<file path="src/rtl/mips_ctrl_pkg.sv">
// mips_ctrl_pkg: shared encodings for the multicycle MIPS controller.
// Holds the FSM state enum, opcode and funct field values, ALU control
// codes, and the ALU-B and next-PC mux select codes.
package mips_ctrl_pkg;

  typedef enum logic [3:0] {
    S_FETCH,
    S_DECODE,
    S_MEMADR,
    S_MEMRD,
    S_MEMWB,
    S_MEMWR,
    S_EXECUTE,
    S_ALUWB,
    S_BRANCH,
    S_ADDIEX,
    S_ADDIWB,
    S_JUMP
  } state_t;

  localparam logic [5:0] OP_RTYPE = 6'b000000;
  localparam logic [5:0] OP_LW    = 6'b100011;
  localparam logic [5:0] OP_SW    = 6'b101011;
  localparam logic [5:0] OP_BEQ   = 6'b000100;
  localparam logic [5:0] OP_ADDI  = 6'b001000;
  localparam logic [5:0] OP_J     = 6'b000010;

  localparam logic [5:0] FUNCT_ADD = 6'b100000;
  localparam logic [5:0] FUNCT_SUB = 6'b100010;
  localparam logic [5:0] FUNCT_AND = 6'b100100;
  localparam logic [5:0] FUNCT_OR  = 6'b100101;
  localparam logic [5:0] FUNCT_SLT = 6'b101010;

  localparam logic [2:0] ALU_ADD = 3'b010;
  localparam logic [2:0] ALU_SUB = 3'b110;
  localparam logic [2:0] ALU_AND = 3'b000;
  localparam logic [2:0] ALU_OR  = 3'b001;
  localparam logic [2:0] ALU_SLT = 3'b111;

  localparam logic [1:0] SRCB_REGB    = 2'b00;
  localparam logic [1:0] SRCB_FOUR    = 2'b01;
  localparam logic [1:0] SRCB_IMM     = 2'b10;
  localparam logic [1:0] SRCB_IMM_SH2 = 2'b11;

  localparam logic [1:0] PCSRC_ALU    = 2'b00;
  localparam logic [1:0] PCSRC_ALUOUT = 2'b01;
  localparam logic [1:0] PCSRC_JUMP   = 2'b10;

endpackage

</file>
<file path="src/rtl/mips_alu_decoder.sv">
// mips_alu_decoder: combinational R-type funct decode.
// Ports:
//   funct       in  6  R-type function field
//   alucontrol  out 3  ALU function code (ADD for unknown funct)
//   funct_valid out 1  funct is one of the supported R-type operations
module mips_alu_decoder
  import mips_ctrl_pkg::*;
(
  input  logic [5:0] funct,
  output logic [2:0] alucontrol,
  output logic       funct_valid
);

  always_comb begin
    alucontrol  = ALU_ADD;
    funct_valid = 1'b1;
    case (funct)
      FUNCT_ADD: alucontrol = ALU_ADD;
      FUNCT_SUB: alucontrol = ALU_SUB;
      FUNCT_AND: alucontrol = ALU_AND;
      FUNCT_OR:  alucontrol = ALU_OR;
      FUNCT_SLT: alucontrol = ALU_SLT;
      default:   funct_valid = 1'b0;
    endcase
  end

endmodule

</file>
<file path="src/rtl/mips_mc_controller.sv">
// mips_mc_controller: multicycle MIPS control FSM for lw, sw, R-type,
// beq, addi and j. Drives every datapath select / write enable and the
// ALU function code; stalls in FETCH, MEMRD and MEMWR until mem_ready.
// Ports:
//   clk, rst_n            clock, asynchronous active-low reset
//   op, funct             instruction fields (sampled in DECODE / EXECUTE)
//   zero                  ALU zero flag (branch decision)
//   mem_ready             memory completed the current access
//   iord..alucontrol      datapath controls (see select encodings in pkg)
//   illegal_op            one-cycle pulse for unsupported op or funct
module mips_mc_controller
  import mips_ctrl_pkg::*;
(
  input  logic       clk,
  input  logic       rst_n,
  input  logic [5:0] op,
  input  logic [5:0] funct,
  input  logic       zero,
  input  logic       mem_ready,
  output logic       iord,
  output logic       memwrite,
  output logic       irwrite,
  output logic       regdst,
  output logic       memtoreg,
  output logic       regwrite,
  output logic       alusrca,
  output logic [1:0] alusrcb,
  output logic [1:0] pcsrc,
  output logic       pcen,
  output logic [2:0] alucontrol,
  output logic       illegal_op
);

  state_t     state;
  state_t     state_next;
  logic [2:0] dec_alucontrol;
  logic       funct_valid;

  // Raw write enables before the reset gate.
  logic memwrite_raw, irwrite_raw, regwrite_raw, pcen_raw, illegal_raw;

  mips_alu_decoder u_alu_decoder (
    .funct       (funct),
    .alucontrol  (dec_alucontrol),
    .funct_valid (funct_valid)
  );

  always_ff @(posedge clk or negedge rst_n) begin
    if (!rst_n) state <= S_FETCH;
    else        state <= state_next;
  end

  always_comb begin
    state_next   = state;
    iord         = 1'b0;
    memwrite_raw = 1'b0;
    irwrite_raw  = 1'b0;
    regdst       = 1'b0;
    memtoreg     = 1'b0;
    regwrite_raw = 1'b0;
    alusrca      = 1'b0;
    alusrcb      = SRCB_REGB;
    pcsrc        = PCSRC_ALU;
    pcen_raw     = 1'b0;
    alucontrol   = ALU_ADD;
    illegal_raw  = 1'b0;
    case (state)
      S_FETCH: begin
        alusrcb     = SRCB_FOUR;
        irwrite_raw = mem_ready;
        pcen_raw    = mem_ready;
        if (mem_ready) state_next = S_DECODE;
      end
      S_DECODE: begin
        alusrcb = SRCB_IMM_SH2;
        case (op)
          OP_RTYPE:     state_next = S_EXECUTE;
          OP_LW, OP_SW: state_next = S_MEMADR;
          OP_BEQ:       state_next = S_BRANCH;
          OP_ADDI:      state_next = S_ADDIEX;
          OP_J:         state_next = S_JUMP;
          default: begin
            illegal_raw = 1'b1;
            state_next  = S_FETCH;
          end
        endcase
      end
      S_MEMADR: begin
        alusrca    = 1'b1;
        alusrcb    = SRCB_IMM;
        // DECODE only lets lw/sw reach here, so anything not lw is sw.
        state_next = (op == OP_LW) ? S_MEMRD : S_MEMWR;
      end
      S_MEMRD: begin
        iord = 1'b1;
        if (mem_ready) state_next = S_MEMWB;
      end
      S_MEMWB: begin
        memtoreg     = 1'b1;
        regwrite_raw = 1'b1;
        state_next   = S_FETCH;
      end
      S_MEMWR: begin
        iord         = 1'b1;
        memwrite_raw = 1'b1;
        if (mem_ready) state_next = S_FETCH;
      end
      S_EXECUTE: begin
        alusrca    = 1'b1;
        alucontrol = dec_alucontrol;
        if (funct_valid) begin
          state_next = S_ALUWB;
        end else begin
          illegal_raw = 1'b1;
          state_next  = S_FETCH;
        end
      end
      S_ALUWB: begin
        regdst       = 1'b1;
        regwrite_raw = 1'b1;
        state_next   = S_FETCH;
      end
      S_BRANCH: begin
        alusrca    = 1'b1;
        alucontrol = ALU_SUB;
        pcsrc      = PCSRC_ALUOUT;
        pcen_raw   = zero;
        state_next = S_FETCH;
      end
      S_ADDIEX: begin
        alusrca    = 1'b1;
        alusrcb    = SRCB_IMM;
        state_next = S_ADDIWB;
      end
      S_ADDIWB: begin
        regwrite_raw = 1'b1;
        state_next   = S_FETCH;
      end
      S_JUMP: begin
        pcsrc      = PCSRC_JUMP;
        pcen_raw   = 1'b1;
        state_next = S_FETCH;
      end
      default: state_next = S_FETCH;
    endcase
  end

  // The state is already FETCH during reset, but FETCH's enables follow
  // mem_ready, so every write enable is gated by rst_n as well.
  assign memwrite   = memwrite_raw & rst_n;
  assign irwrite    = irwrite_raw  & rst_n;
  assign regwrite   = regwrite_raw & rst_n;
  assign pcen       = pcen_raw     & rst_n;
  assign illegal_op = illegal_raw  & rst_n;

endmodule

</file>
<file path="config.mk">
export PLATFORM = ihp-sg13g2
export DESIGN_NAME = mips_mc_controller
export DESIGN_NICKNAME = d
export VERILOG_FILES = /design/src/rtl/mips_ctrl_pkg.sv /design/src/rtl/mips_alu_decoder.sv /design/src/rtl/mips_mc_controller.sv
export SDC_FILE = /design/constraint.sdc
export NUM_CORES = 1
export LEC_CHECK = 0
export BUFFER_PORTS_ARGS = -buffer_cell sg13g2_buf_1
export CAP_MARGIN = 10
export CORE_AREA = 18 18 81 84
export CTS_CLUSTER_SIZE = 8
export DETAILED_ROUTE_END_ITERATION = 8
export DIE_AREA = 0 0 99 102
export SETUP_SLACK_MARGIN = 0.15
export SYNTH_ARGS = -nofsm -noshare
export SYNTH_HDL_FRONTEND = slang
export SYNTH_SLANG_ARGS = --single-unit
</file>
<file path="constraint.sdc">
create_clock -name clk -period 1 [get_ports clk]
set_clock_uncertainty 0.1 [all_clocks]
set_input_delay 0.2 -clock clk [delete_from_list [all_inputs] [get_ports clk]]
set_output_delay 0.2 -clock clk [all_outputs]
set_load 0.03 [all_outputs]
</file>
==> results of run 1 <==
==> metal layers <==
layer	vias to the layer above	global-route usage [%]	share of wire, %
Metal5	-	0	0
Metal4	0	0	8.2
Metal3	38	6.838	33
Metal2	444	15.47	59
Metal1	507	-	-
==> what timing repair did <==
item,4_1_cts,5_1_grt
setup buffers,11,4
pin swaps,11,10
hold endpoints to repair,0,0
resized for setup,69,25
setup endpoints to repair,20,20
==> worst max-delay path by stage <==
stage,startpoint,to,slack (ns)
after global routing,state[0],alucontrol[2],-0.31
after global placement,op[4],illegal_op,-0.27
after detailed placement,op[4],illegal_op,-0.30
final,state[0],alucontrol[1],-0.25
after CTS,state[1],illegal_op,-0.21
after floorplan,state[2],pcen,-0.13
==> power by group <==
part	switching, mW	internal [mW]
Sequential	0.0399	0.283
Combinational	0.531	0.726
Clock	0.0401	0.0585
==> logic make-up (layout without fill, tap and decap cells) <==
group,Yosys count,after routing
compound gates,23,23
buf+inv,9,99
xor+xnor,4,4
mux,1,1
simple gates,52,52
flops,4,4
==> cell type report <==
cell class,instances,area [sq um]
clock buffer,3,27.22
fill,226,1700
inverter,5,32.66
multi-input combinational,80,923.5
sequential,4,203.2
timing repair buffer,91,1123
==> worst max-delay path: cells and delay by family (launching register included) <==
family	cells	cell delay [ns]
flip-flops	1	0.21
AND/OR/NAND/NOR	3	0.49
buffers and inverters	1	0.10
==> layout by cell type (no fill, tap or decap), types with 2 or more instances in the layout <==
cell type / n
a21oi_1: 2
nor4_2: 2
dfrbpq_2: 4
or2_2: 2
nand2b_2: 4
buf_1: 49
xor2_1: 2
nor2b_2: 2
o21ai_1: 10
a22oi_1: 4
buf_2: 21
xnor2_1: 2
nand2_2: 2
nor3_2: 4
nor2_2: 10
nor2_1: 4
nand2_1: 2
buf_8: 18
a21oi_2: 4
inv_1: 4
or2_1: 3
or3_1: 3
nand2b_1: 6
nand3_1: 3
buf_16: 3
buf_4: 3
==> stage by stage <==
step                      TNS [ns]  power [mW]
after CTS                   -2.246       1.516
after global placement      -1.687       1.036
final                       -3.122       1.679
after global routing        -4.400       1.776
after floorplan            -0.5336      0.8535
after detailed placement    -2.027       1.061
==> flow_metrics.tcl, run 1 <==
set metrics [dict create \
    numCtsBuffers 3 \
    dr.first_iter.drc_count 111 \
    syn_inst 93 \
    synth_seq_cells 4 \
    startpoint_type "flip-flop" \
    synth-warning-count 1 \
    place_congestion 0.5011 \
    vias 989 \
    dpl_cell_area_sq_um 1624 \
    clk_pin_slew_ns 0.03 \
    htreeDepth 1 \
    endpoint_kind "output port" \
    r2r_start "state[0]" \
    synth_top_cell_area_share_pct 18.43 \
    min_to "state[0]" \
    outcome "finished, violations left" \
    clk_path_buf_depth 2 \
    max-cap-violations 0 \
    nWellTaps 0 \
    cts_tree "done" \
    synth_fp_nets 109 \
    synthFlopType "dfrbpq_1" \
    netlist_area_sq_um 1063 \
    leakagePower_nw 130.0 \
    area_delta_synth_final_pct 117.2 \
    setup-violations-final 19 \
    drive_gt1_share_pct 44.81 \
    core-area_sq_um 4010 \
    critPathMaxStageDelay_ns 0.21 \
    reg2regPathDepth 9 \
    route.metal4.wl_um 340 \
    grt_max_degree 7 \
    place_inst 165 \
    synth_xor_area_share_pct 5.462 \
    muxShareOfSynthArea_pct 1.707 \
    final_util_pct 57.60 \
    cp_slowest_cell "dfrbpq_2" \
    vias_per_cell 5.404 \
    synthTopCellsByArea "dfrbpq_1 18%, nor2_1 9.6%, nand2b_1 8.5%" \
    clock-root-buffer "buf_2" \
    clock_sinks 4 \
    synth-compound-area-share_pct 21.49 \
    synth_comb_area_leader "simple AND/OR/NAND/NOR gates" \
    rows 17 \
    final_max_slew_viol_count 0 \
    violations "setup timing" \
    fin_ws_ns -0.2453 \
    io_pins 32 \
    gr-total-overflow 0 \
    rrSetupSlack_ns -0.20 \
    netlist-cell-type-count 28 \
    nNetsFinal 201 \
    portBuffers 31 \
    arrival_ns 0.95 \
    metal2Wirelength_um 2453 \
    path_cells "nand2b_1 > or3_1 > or3_2 > buf_4" \
    grt_antenna_before_repair 0 \
    stdcell_count 183 \
    ir_worst_vdd_v 0.008720 \
    worst_slew_pin_slew_ns 0.1514 \
    top_regs "state: 4 flops" \
    crit_fanout 5 \
    synth_common_cells "14 x nor2_1, 10 x nand2b_1, 10 x o21ai_1, 6 x a21oi_1, 5 x inv_1" \
    die_height_um 102 \
    hold_viol 0 \
    r2r_end "state[1]" \
    min_period_ns 1.245 \
    slew_headroom_pct 93.96 \
    dr.pass1.iters 4 \
    min_from "mem_ready" \
    synthSimpleGateAreaFrac_pct 44.55 \
    wl_per_cell_um 22.73 \
    grt_pass1_vias 994 \
    hold_path.class "in -> reg" \
    grt_pass1_wl_um 6120 \
    worstSkewPairLatency_ns 0.14 \
    final_cell_area_sq_um 2310 \
    powerDensity_nw_per_um2 726.8 \
    antenna_cells 0 \
    yosys.area.top_type "dfrbpq_1" \
    regMostFlops "state" \
    seq_area_frac_synth_pct 18.43 \
    largest_register_ffs 4 \
    max_freq_mhz 803.0 \
    critical_path_class "reg -> out" \
    rsz0062_at_grt "yes" \
    initial_core_util_pct 26.52 \
    metal3RoutedLength_um 1367 \
    syn_area_per_cell_sq_um 11.43 \
    drcViolationCount 0 \
    wirelength_um 4160 \
    min_path_cells 4 \
    finalCritPeriodShare_pct 124.5 \
    grt_usage_pct 5.350 \
    dieArea_sq_um 10100 \
    hold_slack_ns 0.2839 \
    drv_fanout 0 \
    ctsHoldBuffers 0 \
    die_x_um 99 \
    hpwl_um 2856 \
    crit_required_ns 0.70 \
    pre_cts_ws_ns -0.2991 \
    synth_most_common_cell "nor2_1" \
    detail-route-antenna-nets 0 \
]
Note: power is estimated with default switching activity, not from simulation.
==> run 2: changes to the inputs <==
- ABC_AREA: default -> 1
==> run 2 against run 1 <==
The run still ends with setup timing unresolved. Die area stayed put. Synthesized cell count is 18% higher. Clock power is 1% lower. Utilization is 0.95 points lower. Critical path type unchanged. Worst setup slack worse by 0.040 ns.
==> flow_metrics.tcl, run 2 <==
set metrics [dict create \
    outcome "finished, violations left" \
    violations "setup timing" \
    layout.cells.most_common "buf_1" \
    drv_fanout 0 \
    crit_family "buffers and inverters" \
    drive_gt1_share_pct 35.56 \
    metal2Wirelength_um 2608 \
    dpl_cell_area_sq_um 1742 \
    die_x_um 99 \
    max-cap-violations 0 \
    synthTopCellsByArea "dfrbpq_1 19%, nand2_1 13%, nor2_1 12%" \
    portBuffers 31 \
    vias 1088 \
    initial_core_util_pct 26.33 \
    nWellTaps 0 \
    top_regs "state: 4 flops" \
    synth-warning-count 1 \
    fill_cells 236 \
    yosys.area.top_type "dfrbpq_1" \
    seq_area_frac_synth_pct 18.56 \
    hpwl_um 2916 \
    io_pins 32 \
    leakagePower_nw 127.9 \
    r2r_end "state[0]" \
    clk_path_buf_depth 2 \
    detail-route-antenna-nets 0 \
    crit_required_ns 0.70 \
    powerDensity_nw_per_um2 679.9 \
    syn_area_per_cell_sq_um 9.600 \
    clock-root-buffer "buf_2" \
    dieArea_sq_um 10100 \
    route.metal4.wl_um 130 \
    setup-violations-final 19 \
    arrival_ns 0.99 \
    rsz0062_at_grt "yes" \
    startpoint_type "flip-flop" \
    grt_pass1_wl_um 5896 \
    grt_max_degree 7 \
    gr-total-overflow 0 \
    netlist-cell-type-count 16 \
    endpoint_kind "output port" \
    worstSkewPairLatency_ns 0.14 \
    synth_common_cells "19 x nand2_1, 18 x inv_1, 18 x nor2_1, 12 x nand3_1, 8 x a21oi_1" \
    critPathMaxStageDelay_ns 0.21 \
    cts_tree "done" \
    crit_buf_inv 4 \
    cp_slowest_cell "dfrbpq_2" \
    core-area_sq_um 4010 \
    max_freq_mhz 778.0 \
    vias_per_cell 4.836 \
    dr.first_iter.drc_count 87 \
    final_cell_mix "79 x buf_1, 22 x buf_2, 14 x buf_8" \
    antenna_cells 0 \
    numCtsBuffers 3 \
    die_height_um 102 \
    crit_fanout 4 \
    clock_sinks 4 \
    reg2regPathDepth 11 \
    area_delta_synth_final_pct 115.1 \
    regMostFlops "state" \
    min_period_ns 1.285 \
    nNetsFinal 243 \
    synth_seq_cells 4 \
    rows 17 \
    grt_antenna_before_repair 0 \
    grt_pass1_vias 998 \
    drcViolationCount 0 \
    wl_per_cell_um 18.00 \
    rrSetupSlack_ns -0.25 \
    final_max_slew_viol_count 0 \
    wirelength_um 4051 \
    p_total_mw 1.544 \
    finalCritPeriodShare_pct 128.5 \
    htreeDepth 1 \
    critical_path_class "reg -> out" \
    place_congestion 0.5392 \
    synth_most_common_cell "nand2_1" \
    largest_register_ffs 4 \
    syn_inst 110 \
    dr.pass1.iters 4 \
    hold_path.class "in -> async" \
    slew_headroom_pct 92.77 \
    clk_pin_slew_ns 0.03 \
    metal3RoutedLength_um 1312 \
    r2r_start "state[2]" \
    final_cell_area_sq_um 2272 \
    grt_usage_pct 5.090 \
    synth_fp_nets 126 \
    path_cells "buf_1 > nor2_2 > buf_2 > nand2_2 > nor3_2 > inv_1 > o21ai_1 > buf_2" \
    path_common_cell "buf_2" \
    synth_top_cell_area_share_pct 18.56 \
    fin_ws_ns -0.2854 \
    synthFlopType "dfrbpq_1" \
    ctsHoldBuffers 0 \
    netlist_area_sq_um 1056 \
    worst_slew_pin_slew_ns 0.1812 \
    hold_viol 0 \
    ir_worst_vdd_v 0.01248 \
]
-- run 2: cell types whose count changed in the layout (fill, tap and decap cells not counted), sizes merged, moves of 4 or more --
| cell | before | now |
|---|---|---|
| o21ai | 10 | 4 |
| or3 | 4 | 0 |
| nand2 | 4 | 24 |
| nor2 | 14 | 24 |
| a22oi | 4 | 0 |
| nand2b | 10 | 3 |
| inv | 5 | 21 |
| buf | 94 | 115 |
| or2 | 5 | 0 |
| nand3 | 3 | 12 |
-- run 2: worst max-delay path by stage --
stage | cells past startpoint | to | from
after floorplan | 6 | pcen | state[3]
after global placement | 7 | alucontrol[0] | state[2]
after detailed placement | 8 | illegal_op | op[2]
after CTS | 7 | alucontrol[0] | state[2]
after global routing | 8 | pcen | state[2]
final | 8 | pcen | state[2]
-- run 2: report_power, final --
| group | total, mW | internal, mW | switching (mW) |
|---|---|---|---|
| sequential | 0.333 | 0.286 | 0.0477 |
| clock | 0.0974 | 0.0584 | 0.0388 |
| combinational | 1.11 | 0.548 | 0.566 |
-- run 2: per-layer routing --
metal   track usage, %  vias up  part of all wire [%]
Metal1               -      577                     -
Metal2           15.28      480                    64
Metal3           5.946       31                    32
Metal4          0.1410        0                   3.2
Metal5               0        -                     0
-- run 2: stage by stage --
stage / worst slack (ns) / instances / util [%] / hold slack, ns / setup TNS [ns]
after detailed placement: -0.1678 / 197 / 43.44 / 0.3239 / -1.499
after floorplan: -0.2317 / 110 / - / 0.1971 / -0.5537
after global placement: -0.1428 / 197 / 43.44 / 0.3116 / -1.073
after CTS: -0.2754 / 209 / 51.72 / 0.2871 / -2.787
final: -0.2854 / 225 / 56.65 / 0.2821 / -3.810
after global routing: -0.3646 / 225 / 56.65 / 0.2880 / -5.199
-- run 2: worst reg2reg max path: cells and delay by family (launching register included) --
kind	cells	stage delay, ns
simple gates	6	0.44
buf+inv	5	0.40
flops	1	0.21
-- run 2: what timing repair did --
| action | in CTS | in global routing |
|---|---|---|
| resized for setup | 56 | 18 |
| endpoints found under the setup margin | 20 | 20 |
| pin swaps | 12 | 17 |
| setup buffers | 9 | 16 |
| hold endpoints to repair | 0 | 0 |
-- run 2: kinds of logic (layout without fill, tap and decap cells) --
family | after synthesis | after routing | synth area share (%)
compound gates | 12 | 12 | 10.31
xor+xnor | 1 | 1 | 1.375
buf+inv | 21 | 136 | 12.03
flops | 4 | 4 | 18.56
simple gates | 72 | 72 | 57.73
-- run 2: layout make-up --
cell class | count | area, sq um | share of cell area, %
timing repair buffer | 112 | 1076 | 47.36
multi-input combinational | 85 | 825.6 | 36.34
sequential | 4 | 203.2 | 8.946
inverter | 21 | 139.7 | 6.150
clock buffer | 3 | 27.22 | 1.198
==> run 3: changes to the inputs <==
- CAP_MARGIN: 10 -> 20
- PLACE_DENSITY: default -> 0.59
==> run 3 against run 2 <==
The run still ends with setup timing unresolved. Routed wire length decreased by 13%. Combinational power fell by 7%. First-iteration DRC count decreased by 8.0%. Total power is 5.5% lower. Hold slack gained 0.0012 ns. Sequential cell count is the same. Register-to-register slack gained 0.05 ns. Sequential share of layout area increased by 0.40 points. Via count shrank 7.3%. Die area stayed put. Critical path type unchanged. Highest routed layer unchanged.
==> flow_metrics.tcl, run 3 (synthesized netlist as in run 2, its figures left out) <==
set metrics [dict create \
    stdcell_count 217 \
    final_cell_mix "76 x buf_1, 19 x buf_2, 15 x nand2_2" \
    regMostFlops "state" \
    wirelength_um 3526 \
    rsz0062_at_grt "yes" \
    grt_max_degree 7 \
    grt_antenna_before_repair 0 \
    swShare_pct 41.50 \
    clk_pin_slew_ns 0.03 \
    violations "setup timing" \
    drcViolationCount 0 \
    clock_sinks 4 \
    worstSkewPairLatency_ns 0.14 \
    hold_path.class "in -> async" \
    crit_family "simple AND/OR/NAND/NOR gates" \
    cp_slowest_cell "dfrbpq_2" \
    worst_slew_pin_slew_ns 0.1681 \
    die_x_um 99 \
    finalCritPeriodShare_pct 127.6 \
    detail-route-antenna-nets 0 \
    nWellTaps 0 \
    path_cells "buf_2 > nor2_2 > nand2_2 > nand2b_1 > nor2b_1 > nand2_1 > a21oi_2 > buf_8" \
    grt_pass1_wl_um 5882 \
    io_pins 32 \
    hold_viol 0 \
    cts_tree "done" \
    power_frac_clock_pct 6.6 \
    power.switching_mw 0.6054 \
    combPwrFrac_pct 70.8 \
    hold_slack_ns 0.2832 \
    leakagePower_nw 128.8 \
    top_regs "state: 4 flops" \
    ir_worst_vdd_v 0.008314 \
    setup-violations-final 19 \
    fin_ws_ns -0.2758 \
    nNetsFinal 235 \
    dieArea_sq_um 10100 \
    grt_usage_pct 5.048 \
    layout.cells.most_common "buf_1" \
    clk_path_buf_depth 2 \
    portBuffers 31 \
    grt_pass1_vias 1026 \
    critPathMaxStageDelay_ns 0.19 \
    clock-root-buffer "buf_2" \
    drive_gt1_share_pct 35.02 \
    min_period_ns 1.276 \
    final_max_slew_viol_count 0 \
    crit_fanout 3 \
    place_inst 195 \
    max_freq_mhz 783.8 \
    place_congestion 0.5084 \
    final_util_pct 54.21 \
    largest_register_ffs 4 \
    core-area_sq_um 4010 \
    crit_required_ns 0.70 \
    initial_core_util_pct 26.33 \
    die_height_um 102 \
    wl_per_cell_um 16.25 \
    max-cap-violations 0 \
    hpwl_um 2776 \
    htreeDepth 1 \
    antenna_cells 0 \
    rows 17 \
    crit_buf_inv 2 \
    area_delta_synth_final_pct 105.8 \
    vias_per_cell 4.650 \
    endpoint_kind "output port" \
    intPower_mw 0.8534 \
    outcome "finished, violations left" \
    numCtsBuffers 3 \
    powerDensity_nw_per_um2 671.2 \
    gr-total-overflow 0 \
    dr.first_iter.drc_count 80 \
    drv_fanout 0 \
    startpoint_type "flip-flop" \
    dr.pass1.iters 4 \
    critical_path_class "reg -> out" \
    seqPwrFrac_pct 22.6 \
    slew_headroom_pct 93.29 \
    ctsHoldBuffers 0 \
    arrival_ns 0.98 \
    vias 1009 \
]
## run 3: worst reg2reg max path: stages (launching register included)
cell      delay (ns)
dfrbpq_2        0.20
inv_4           0.03
nor2_2          0.07
inv_2           0.05
nor2_2          0.08
buf_1           0.08
buf_1           0.07
buf_1           0.07
buf_1           0.06
buf_2           0.08
nand2_2         0.07
nand2_2         0.05
nand2_2         0.05
nand2_2         0.03
## run 3: through the flow
step	setup TNS, ns	instance area, sq um	setup WS [ns]	total power [mW]
finish	-3.437	2174	-0.2758	1.459
global route	-4.839	2174	-0.3647	1.563
CTS	-2.803	2079	-0.2436	1.355
detailed placement	-1.342	1729	-0.1946	1.027
global placement	-1.121	1729	-0.1509	1.019
floorplan	-0.5537	1109	-0.2317	0.7478
## run 3: layout make-up
| type | count | area (sq um) |
|---|---|---|
| fill | 260 | 1836 |
| timing repair buffer | 104 | 979.8 |
| multi-input combinational | 85 | 827.4 |
| sequential | 4 | 203.2 |
| inverter | 21 | 136.1 |
| clock buffer | 3 | 27.22 |
## run 3: layer usage
metal   vias to the layer above  track usage (%)  wire (um)
Metal1                      565                -          -
Metal2                      432            14.95       2224
Metal3                       12            6.169       1250
Metal4                        0                0         51
Metal5                        -                0          0
## run 3: final timing paths
check	start	end	slack, ns	cells past startpoint
worst min register to register	state[0]	state[0]	0.36	3
min in group clk	mem_ready	state[0]	0.33	5
worst max-delay path	state[2]	illegal_op	-0.28	8
worst max register to register	state[2]	state[0]	-0.20	13
max in group asynchronous	rst_n	state[0]	0.49	2
worst min-delay path	rst_n	state[2]	0.28	2
## run 3: power groups by stage
stage          clock network, mW  registers, mW  logic, mW
2_1_floorplan                  0          0.331      0.417
3_3_place_gp                   0          0.329      0.691
3_5_place_dp                   0          0.330      0.697
4_1_cts                   0.0953          0.332      0.928
5_1_grt                    0.107          0.334       1.12
6_report                  0.0963          0.329       1.03
## run 3: repair_timing
action / 4_1_cts / 5_1_grt
hold endpoints to repair: 0 / 0
resized for setup: 51 / 12
setup endpoints to repair: 20 / 20
pin swaps: 8 / 17
setup buffers: 13 / 6
